--- src/rtl/turtle_dmem_arbiter_if.sv ---
// -----------------------------------------------------------------------------
// turtle_dmem_arbiter_if
//   Bus bundle between the two data-memory requesters (CPU core "c", debug /
//   program loader "d"), the arbiter, and the single-port data_memory.
//
//   Signal groups:
//     c_*   core request (req/we/addr/wdata), grant, registered read return
//     d_*   debug request (adds d_lock), grant, registered read return
//     mem_* memory drive (addr/write_data/write_enable/output_enable) and the
//           memory's read_data coming back
//
//   Modports:
//     master  the environment side: requesters plus the memory itself
//     slave   the arbiter
// -----------------------------------------------------------------------------
interface turtle_dmem_arbiter_if #(
  parameter int DATA_W   = 8,
  parameter int D_ADDR_W = 12
);

  // Core requester
  logic                c_req;
  logic                c_we;
  logic [D_ADDR_W-1:0] c_addr;
  logic [DATA_W-1:0]   c_wdata;
  logic                c_gnt;
  logic                c_rvalid;
  logic [DATA_W-1:0]   c_rdata;

  // Debug / loader requester
  logic                d_req;
  logic                d_we;
  logic                d_lock;
  logic [D_ADDR_W-1:0] d_addr;
  logic [DATA_W-1:0]   d_wdata;
  logic                d_gnt;
  logic                d_rvalid;
  logic [DATA_W-1:0]   d_rdata;

  // Single-port data memory
  logic [D_ADDR_W-1:0] mem_addr;
  logic [DATA_W-1:0]   mem_write_data;
  logic                mem_write_enable;
  logic                mem_output_enable;
  logic [DATA_W-1:0]   mem_read_data;

  modport master (
    output c_req, c_we, c_addr, c_wdata,
    input  c_gnt, c_rvalid, c_rdata,
    output d_req, d_we, d_lock, d_addr, d_wdata,
    input  d_gnt, d_rvalid, d_rdata,
    input  mem_addr, mem_write_data, mem_write_enable, mem_output_enable,
    output mem_read_data
  );

  modport slave (
    input  c_req, c_we, c_addr, c_wdata,
    output c_gnt, c_rvalid, c_rdata,
    input  d_req, d_we, d_lock, d_addr, d_wdata,
    output d_gnt, d_rvalid, d_rdata,
    output mem_addr, mem_write_data, mem_write_enable, mem_output_enable,
    input  mem_read_data
  );

endinterface : turtle_dmem_arbiter_if

--- src/rtl/turtle_dmem_arbiter.sv ---
// -----------------------------------------------------------------------------
// turtle_dmem_arbiter
//   Shares the single-port data memory between the CPU core (C) and the
//   debug / program-loader port (D).
//
//   - Fixed priority to C. A starvation counter forces a D grant once D has
//     been denied MAX_WAIT consecutive cycles.
//   - D may request lock mode (d_lock) to own the memory for back-to-back
//     bursts; while locked, C is never granted.
//   - Grants are combinational: an access completes in its request cycle.
//   - Read data is captured at the clock edge ending the granted read and
//     returned the next cycle with a one-cycle rvalid strobe per requester.
//
//   Ports:
//     clk    system clock
//     reset  synchronous, active-high reset
//     bus    turtle_dmem_arbiter_if.slave (requesters + memory signals)
// -----------------------------------------------------------------------------
module turtle_dmem_arbiter #(
  parameter int DATA_W   = 8,
  parameter int D_ADDR_W = 12,
  parameter int MAX_WAIT = 4,   // 1 .. 2**WAIT_W-1
  parameter int WAIT_W   = 3
) (
  input  logic                  clk,
  input  logic                  reset,
  turtle_dmem_arbiter_if.slave  bus
);

  // ---------------------------------------------------------------------------
  // State encoding
  // ---------------------------------------------------------------------------
  localparam logic [0:0] ST_ARB  = 1'b0;  // normal priority arbitration
  localparam logic [0:0] ST_LOCK = 1'b1;  // D owns the memory

  localparam logic [WAIT_W-1:0] MAX_WAIT_C = WAIT_W'(MAX_WAIT);

  logic [0:0]        state_q,    state_d;
  logic [WAIT_W-1:0] wait_cnt_q, wait_cnt_d;
  logic              c_rvalid_q, c_rvalid_d;
  logic              d_rvalid_q, d_rvalid_d;
  logic [DATA_W-1:0] c_rdata_q,  c_rdata_d;
  logic [DATA_W-1:0] d_rdata_q,  d_rdata_d;

  logic              c_gnt;
  logic              d_gnt;
  logic              d_starved;

  // ---------------------------------------------------------------------------
  // Grant decision
  // ---------------------------------------------------------------------------
  assign d_starved = (wait_cnt_q == MAX_WAIT_C);

  // NOTE: every signal assigned in an always_comb gets a default first, so no
  // path can leave it unassigned and infer a latch.
  always_comb begin
    c_gnt = 1'b0;
    d_gnt = 1'b0;
    // Grants are suppressed while reset is held, even though state is only
    // cleared at the edge, so memory is never touched during reset.
    if (!reset) begin
      case (state_q)
        ST_ARB: begin
          if (bus.d_req && (!bus.c_req || d_starved)) begin
            d_gnt = 1'b1;
          end else if (bus.c_req) begin
            c_gnt = 1'b1;
          end
        end
        ST_LOCK: begin
          d_gnt = bus.d_req;
        end
        default: begin
          c_gnt = 1'b0;
          d_gnt = 1'b0;
        end
      endcase
    end
  end

  // ---------------------------------------------------------------------------
  // Memory drive: steered from whichever requester holds the grant; all zero
  // when idle so the memory bus is quiet between accesses.
  // ---------------------------------------------------------------------------
  always_comb begin
    bus.mem_addr          = '0;
    bus.mem_write_data    = '0;
    bus.mem_write_enable  = 1'b0;
    bus.mem_output_enable = 1'b0;
    if (c_gnt) begin
      bus.mem_addr          = bus.c_addr;
      bus.mem_write_data    = bus.c_wdata;
      bus.mem_write_enable  = bus.c_we;
      bus.mem_output_enable = !bus.c_we;
    end else if (d_gnt) begin
      bus.mem_addr          = bus.d_addr;
      bus.mem_write_data    = bus.d_wdata;
      bus.mem_write_enable  = bus.d_we;
      bus.mem_output_enable = !bus.d_we;
    end
  end

  // ---------------------------------------------------------------------------
  // Next-state: lock ownership and starvation counter
  // ---------------------------------------------------------------------------
  always_comb begin
    state_d    = state_q;
    wait_cnt_d = wait_cnt_q;
    case (state_q)
      ST_ARB: begin
        if (d_gnt && bus.d_lock) begin
          state_d = ST_LOCK;
        end
        if (d_gnt || !bus.d_req) begin
          wait_cnt_d = '0;
        end else if (wait_cnt_q != MAX_WAIT_C) begin
          wait_cnt_d = wait_cnt_q + WAIT_W'(1);
        end
      end
      ST_LOCK: begin
        // In LOCK a pending d_req is always granted, so leaving on !d_lock
        // covers "granted without lock"; the counter stays frozen here.
        if (!bus.d_req || !bus.d_lock) begin
          state_d = ST_ARB;
        end
      end
      default: begin
        state_d = ST_ARB;
      end
    endcase
  end

  // ---------------------------------------------------------------------------
  // Read return: capture memory data at the end of a granted read. rdata holds
  // until the same requester's next read.
  // ---------------------------------------------------------------------------
  always_comb begin
    c_rvalid_d = c_gnt && !bus.c_we;
    d_rvalid_d = d_gnt && !bus.d_we;
    c_rdata_d  = c_rvalid_d ? bus.mem_read_data : c_rdata_q;
    d_rdata_d  = d_rvalid_d ? bus.mem_read_data : d_rdata_q;
  end

  // NOTE: sequential state uses non-blocking assignments only, so every
  // register samples the pre-edge value of every other register.
  always_ff @(posedge clk) begin
    if (reset) begin
      state_q    <= ST_ARB;
      wait_cnt_q <= '0;
      c_rvalid_q <= 1'b0;
      d_rvalid_q <= 1'b0;
      c_rdata_q  <= '0;
      d_rdata_q  <= '0;
    end else begin
      state_q    <= state_d;
      wait_cnt_q <= wait_cnt_d;
      c_rvalid_q <= c_rvalid_d;
      d_rvalid_q <= d_rvalid_d;
      c_rdata_q  <= c_rdata_d;
      d_rdata_q  <= d_rdata_d;
    end
  end

  // ---------------------------------------------------------------------------
  // Outputs
  // ---------------------------------------------------------------------------
  assign bus.c_gnt    = c_gnt;
  assign bus.d_gnt    = d_gnt;
  assign bus.c_rvalid = c_rvalid_q;
  assign bus.d_rvalid = d_rvalid_q;
  assign bus.c_rdata  = c_rdata_q;
  assign bus.d_rdata  = d_rdata_q;

endmodule : turtle_dmem_arbiter

--- src/flat_wrapper.sv ---
// flat-port wrapper written by rule: the top's interface ports become plain ports
module turtle_dmem_arbiter_flat 
#(
  parameter int DATA_W   = 8,
  parameter int D_ADDR_W = 12,
  parameter int MAX_WAIT = 4,                      
  parameter int WAIT_W   = 3
)
  (clk, reset, bus_c_req, bus_c_we, bus_c_addr, bus_c_wdata, bus_c_gnt, bus_c_rvalid, bus_c_rdata, bus_d_req, bus_d_we, bus_d_lock, bus_d_addr, bus_d_wdata, bus_d_gnt, bus_d_rvalid, bus_d_rdata, bus_mem_addr, bus_mem_write_data, bus_mem_write_enable, bus_mem_output_enable, bus_mem_read_data);
  turtle_dmem_arbiter_if #(.DATA_W(DATA_W), .D_ADDR_W(D_ADDR_W)) bus_i ();
  input  logic clk;
  input  logic reset;
  input wire logic [$bits(bus_i.c_req)-1:0] bus_c_req;
  input wire logic [$bits(bus_i.c_we)-1:0] bus_c_we;
  input wire logic [$bits(bus_i.c_addr)-1:0] bus_c_addr;
  input wire logic [$bits(bus_i.c_wdata)-1:0] bus_c_wdata;
  output wire logic [$bits(bus_i.c_gnt)-1:0] bus_c_gnt;
  output wire logic [$bits(bus_i.c_rvalid)-1:0] bus_c_rvalid;
  output wire logic [$bits(bus_i.c_rdata)-1:0] bus_c_rdata;
  input wire logic [$bits(bus_i.d_req)-1:0] bus_d_req;
  input wire logic [$bits(bus_i.d_we)-1:0] bus_d_we;
  input wire logic [$bits(bus_i.d_lock)-1:0] bus_d_lock;
  input wire logic [$bits(bus_i.d_addr)-1:0] bus_d_addr;
  input wire logic [$bits(bus_i.d_wdata)-1:0] bus_d_wdata;
  output wire logic [$bits(bus_i.d_gnt)-1:0] bus_d_gnt;
  output wire logic [$bits(bus_i.d_rvalid)-1:0] bus_d_rvalid;
  output wire logic [$bits(bus_i.d_rdata)-1:0] bus_d_rdata;
  output wire logic [$bits(bus_i.mem_addr)-1:0] bus_mem_addr;
  output wire logic [$bits(bus_i.mem_write_data)-1:0] bus_mem_write_data;
  output wire logic [$bits(bus_i.mem_write_enable)-1:0] bus_mem_write_enable;
  output wire logic [$bits(bus_i.mem_output_enable)-1:0] bus_mem_output_enable;
  input wire logic [$bits(bus_i.mem_read_data)-1:0] bus_mem_read_data;
  assign bus_i.c_req = bus_c_req;
  assign bus_i.c_we = bus_c_we;
  assign bus_i.c_addr = bus_c_addr;
  assign bus_i.c_wdata = bus_c_wdata;
  assign bus_c_gnt = bus_i.c_gnt;
  assign bus_c_rvalid = bus_i.c_rvalid;
  assign bus_c_rdata = bus_i.c_rdata;
  assign bus_i.d_req = bus_d_req;
  assign bus_i.d_we = bus_d_we;
  assign bus_i.d_lock = bus_d_lock;
  assign bus_i.d_addr = bus_d_addr;
  assign bus_i.d_wdata = bus_d_wdata;
  assign bus_d_gnt = bus_i.d_gnt;
  assign bus_d_rvalid = bus_i.d_rvalid;
  assign bus_d_rdata = bus_i.d_rdata;
  assign bus_mem_addr = bus_i.mem_addr;
  assign bus_mem_write_data = bus_i.mem_write_data;
  assign bus_mem_write_enable = bus_i.mem_write_enable;
  assign bus_mem_output_enable = bus_i.mem_output_enable;
  assign bus_i.mem_read_data = bus_mem_read_data;
  turtle_dmem_arbiter #(.DATA_W(DATA_W), .D_ADDR_W(D_ADDR_W), .MAX_WAIT(MAX_WAIT), .WAIT_W(WAIT_W)) u_core (.clk(clk), .reset(reset), .bus(bus_i));
endmodule
--- config.mk ---
export PLATFORM = asap7
export DESIGN_NAME = turtle_dmem_arbiter_flat
export DESIGN_NICKNAME = d
export VERILOG_FILES = /design/src/rtl/turtle_dmem_arbiter_if.sv /design/src/rtl/turtle_dmem_arbiter.sv /design/src/flat_wrapper.sv
export SDC_FILE = /design/constraint.sdc
export NUM_CORES = 1
export LEC_CHECK = 0
export BUFFER_PORTS_ARGS = -buffer_cell BUFx2_ASAP7_75t_R
export CAP_MARGIN = 20
export CORE_MARGIN = 2.5
export CORE_UTILIZATION = 45
export CORNER = BC
export CTS_CLUSTER_DIAMETER = 10
export CTS_CLUSTER_SIZE = 24
export DETAILED_ROUTE_END_ITERATION = 12
export PLACE_DENSITY = 0.88
export SLEW_MARGIN = 25
export SYNTH_ARGS = -nofsm -noshare
export SYNTH_HDL_FRONTEND = slang
export SYNTH_SLANG_ARGS = --single-unit
--- constraint.sdc ---
# times in ps, capacitances in fF
create_clock -name clk -period 284 [get_ports clk]
set_clock_uncertainty 20 [all_clocks]
set_input_delay 28.4 -clock clk [delete_from_list [all_inputs] [get_ports clk]]
set_output_delay 28.4 -clock clk [all_outputs]
set_load 1 [all_outputs]
==> summary.json <==
{
  "multi_input_comb_area": {"value": 9.29, "unit": "um^2"},
  "synth_largest_type_area_fraction": {"value": 35.6, "unit": "%"},
  "min_to": {"value": "u_core.state_q$_SDFF_PP0_"},
  "finalSetupTns": {"value": 0, "unit": "ps"},
  "initial_core_util": {"value": 48.5, "unit": "%"},
  "synthArstFlopShare": {"value": 0, "unit": "%"},
  "grt_pass1_wl": {"value": 979, "unit": "um"},
  "syn-instance-count": {"value": 138},
  "timing.hold.worst.start": {"value": "bus_d_lock"},
  "rr_startpoint": {"value": "u_core.wait_cnt_q[0]$_SDFFE_PP0P_"},
  "drtIter0Drc": {"value": 100},
  "fp.dieW": {"value": 11.3, "unit": "um"},
  "hpwl": {"value": 558, "unit": "um"},
  "antenna_left": {"value": 0},
  "ff2ff_setup_slack": {"value": 56, "unit": "ps"},
  "post_synth_top_area_cell": {"value": "DFFHQNx1_ASAP7_75t_R"},
  "cp_slowest_stage_delay": {"value": 55, "unit": "ps"},
  "first_global_vias": {"value": 1880},
  "detail_route.wl_per_cell": {"value": 2.37, "unit": "um"},
  "period_utilisation_layout": {"value": 96.9, "unit": "%"},
  "worstSetupEndpointType": {"value": "output pin"},
  "sequential_cell_area": {"value": 6.43, "unit": "um^2"},
  "synth.yosys.seq_area_share": {"value": 35.6, "unit": "%"},
  "drcViolationCount": {"value": 0},
  "yosys_warnings": {"value": 1},
  "routed_wirelength": {"value": 686, "unit": "um"},
  "final_critical_path_setup_slack": {"value": 8.85, "unit": "ps"},
  "grt_max_degree": {"value": 33},
  "gr-usage-all-layers": {"value": 6.21, "unit": "%"},
  "syn_avg_cell_area": {"value": 0.131, "unit": "um^2"},
  "reg2reg_to": {"value": "u_core.bus.c_rdata[0]$_SDFFE_PP0P_"},
  "relSlewSlack": {"value": 73.5, "unit": "%"},
  "total_power": {"value": 0.257, "unit": "mW"},
  "detailedPlace.worstSlack": {"value": 47.8, "unit": "ps"},
  "status": {"value": "completed"},
  "dieArea": {"value": 128, "unit": "um^2"},
  "timing.final.setup_violations": {"value": 0},
  "std_cell_rows": {"value": 22},
  "cts.path.max_buffers": {"value": 2},
  "critical_path.startpoint": {"value": "u_core.wait_cnt_q[0]$_SDFFE_PP0P_"},
  "timing.setup.critical_path_class": {"value": "reg2out"},
  "worst_skew_pair.late_latency": {"value": 34, "unit": "ps"},
  "layout.nets": {"value": 303},
  "number_of_clock_buffers_inserted_by_tritoncts": {"value": 3},
  "portBuffers": {"value": 96},
  "path_max_fanout": {"value": 24},
  "antenna_cells": {"value": 0},
  "boundaryPins": {"value": 97},
  "netlist_area": {"value": 18.0, "unit": "um^2"},
  "vdd.ir_drop.worst": {"value": 3.37, "unit": "mV"},
  "worst_hold_path_type": {"value": "in2reg"},
  "crit_path_top_delay_cell": {"value": "DFFHQNx2_ASAP7_75t_R"},
  "drt-pass1-iter-count": {"value": 3},
  "worstMarginPinSlew": {"value": 84.7, "unit": "ps"},
  "cp_arrival": {"value": 227, "unit": "ps"},
  "kind_of_start_point_of_the_critical_path": {"value": "register"},
  "instance_area_at_placement": {"value": 25.3, "unit": "um^2"},
  "cells_after_dpl": {"value": 268},
  "area_growth_syn_to_layout": {"value": 49.1, "unit": "%"},
  "hold_viol_final": {"value": 0},
  "final_design_utilization": {"value": 72.3, "unit": "%"},
  "fin_worst_hold_slack": {"value": 5.62, "unit": "ps"},
  "layout.filler_cells": {"value": 194},
  "netlist_top_cells_area": {"value": "DFFHQNx1_ASAP7_75t_R, AO32x1_ASAP7_75t_R, AOI221x1_ASAP7_75t_R"},
  "period_minus_slack": {"value": 275, "unit": "ps"},
  "clock_sink_count": {"value": 22},
  "cts_root_buffer": {"value": "BUFx2_ASAP7_75t_R"},
  "cts.repair_timing.setup_buffer_count": {"value": 0},
  "worst-endpoint-required": {"value": 236, "unit": "ps"},
  "h-tree-depth": {"value": 1},
  "clkTransAtPathRegs": {"value": 24, "unit": "ps"},
  "globalRouteOverflowTotal": {"value": 0},
  "maxCapViolations": {"value": 0},
  "floorplan.die.height": {"value": 11.3, "unit": "um"},
  "power_per_cell_area": {"value": 9540, "unit": "nW/um^2"},
  "vias_per_cell": {"value": 6.50},
  "postSynthNetCount": {"value": 193},
  "layout-drive-gt1-share": {"value": 58.1, "unit": "%"},
  "synth_seq_cells": {"value": 22},
  "rr_worst_depth": {"value": 5},
  "fp.coreArea": {"value": 37.2, "unit": "um^2"},
  "ys_types": {"value": 27},
  "timing.hold.worst_path_depth": {"value": 4},
  "crit_chain": {"value": "NAND2x2 -> OA21x2 -> NOR3x2 -> AO32x1 -> BUFx2"},
  "detailroute.via_count": {"value": 1884},
  "power.leakage": {"value": 14.9, "unit": "nW"},
  "timing.fmax": {"value": 3630, "unit": "MHz"},
  "finalInstanceArea": {"value": 26.9, "unit": "um^2"},
  "cts_tree": {"value": "built"},
  "gpl.final_weighted_congestion": {"value": 0.524},
  "unrepaired_setup_endpoints_after_global_routing": {"value": "no"},
  "layoutNonFillerInstCount": {"value": 290},
  "slew_viol_final": {"value": 0},
  "yosys_most_used_dff": {"value": "DFFHQNx1_ASAP7_75t_R"}
}
Yosys cell counts, drive strengths merged, types with 2 or more instances:
master and instances:
AND2 4, AND3 2, AND4 2, AO21 3, AO32 22, AOI221 8, BUF 11, DFFHQN 22
INV 27, NAND2 3, NOR2 11, OA21 2, OA211 8, OR3 7
cell type report:
class                      count  area share (%)
clock buffer                   3           0.813
inverter                      27            4.45
timing repair buffer         116            31.5
sequential                    22            23.9
tap                           44            4.77
multi-input combinational     78            34.5
placed cells by master (no fill, tap or decap):
cell / n
AND2x2_ASAP7_75t_R: 4
AND3x1_ASAP7_75t_R: 2
AND4x1_ASAP7_75t_R: 1
AND4x2_ASAP7_75t_R: 1
AO21x1_ASAP7_75t_R: 3
AO32x1_ASAP7_75t_R: 22
AOI221x1_ASAP7_75t_R: 8
BUFx2_ASAP7_75t_R: 118
BUFx3_ASAP7_75t_R: 1
DFFHQNx1_ASAP7_75t_R: 21
DFFHQNx2_ASAP7_75t_R: 1
INVx1_ASAP7_75t_R: 26
INVx2_ASAP7_75t_R: 1
NAND2x1_ASAP7_75t_R: 2
NAND2x2_ASAP7_75t_R: 1
NOR2x1_ASAP7_75t_R: 10
NOR2x2_ASAP7_75t_R: 1
NOR3x2_ASAP7_75t_R: 1
OA211x2_ASAP7_75t_R: 8
OA21x2_ASAP7_75t_R: 2
OA31x2_ASAP7_75t_R: 1
OAI21x1_ASAP7_75t_R: 1
OR2x2_ASAP7_75t_R: 1
OR3x1_ASAP7_75t_R: 6
OR3x2_ASAP7_75t_R: 1
OR4x1_ASAP7_75t_R: 1
XNOR2x2_ASAP7_75t_R: 1
critical path, delay by kind of cell (launching register included):
kind / cells / cell delay, ps
flip-flops: 1 / 55
buffers and inverters: 1 / 15
AO/OA/AOI/OAI: 2 / 69
AND/OR/NAND/NOR: 2 / 49
metal layers:
metal  global-route usage [%]  wire length (um)  vias up
M1                          -                 -      721
M2                       9.09               165      910
M7                          0                 0        -
M3                       12.0               305      159
M6                          0                 0        0
M4                       2.94                57       94
M5                       6.88               157        0
state kept, by name, indices dropped and copies added, names as in the netlist:
register / count
u_core.bus.c_rdata: 8
u_core.bus.c_rvalid: 1
u_core.bus.d_rdata: 8
u_core.bus.d_rvalid: 1
u_core.state_q: 1
u_core.wait_cnt_q: 3
how the worst max path moves through the flow:
stage	cells past startpoint	end	slack, ps
4_1_cts	5	bus_mem_addr[6]	6
6_report	5	bus_mem_addr[6]	9
5_1_grt	5	bus_mem_addr[6]	2
3_5_place_dp	5	bus_mem_addr[6]	48
3_3_place_gp	5	bus_mem_addr[9]	52
2_1_floorplan	5	bus_mem_addr[10]	88
timing repair:
item | in CTS | in global routing
hold buffers | 19 | 0
setup endpoints to repair | 0 | 21
resized for setup | 0 | 1
hold endpoints to repair | 11 | 0
where the power goes:
| part | total, mW | leakage (nW) | internal (mW) | switching [mW] |
|---|---|---|---|---|
| clock network | 0.0472 | 0.130 | 0.0145 | 0.0327 |
| registers | 0.128 | 3.63 | 0.124 | 0.00387 |
| logic | 0.0814 | 11.1 | 0.0437 | 0.0376 |
| total | 0.257 | 14.9 | 0.182 | 0.0742 |
kinds of logic after synthesis:
| kind of cell | Yosys count | share of synthesized area (%) |
|---|---|---|
| AND/OR/NAND/NOR | 32 | 17.7 |
| buffers and inverters | 38 | 12.9 |
| XOR/XNOR | 1 | 0.889 |
| AO/OA/AOI/OAI | 45 | 32.9 |
| flip-flops | 22 | 35.6 |
No activity file was read; power rests on OpenSTA's default activity.
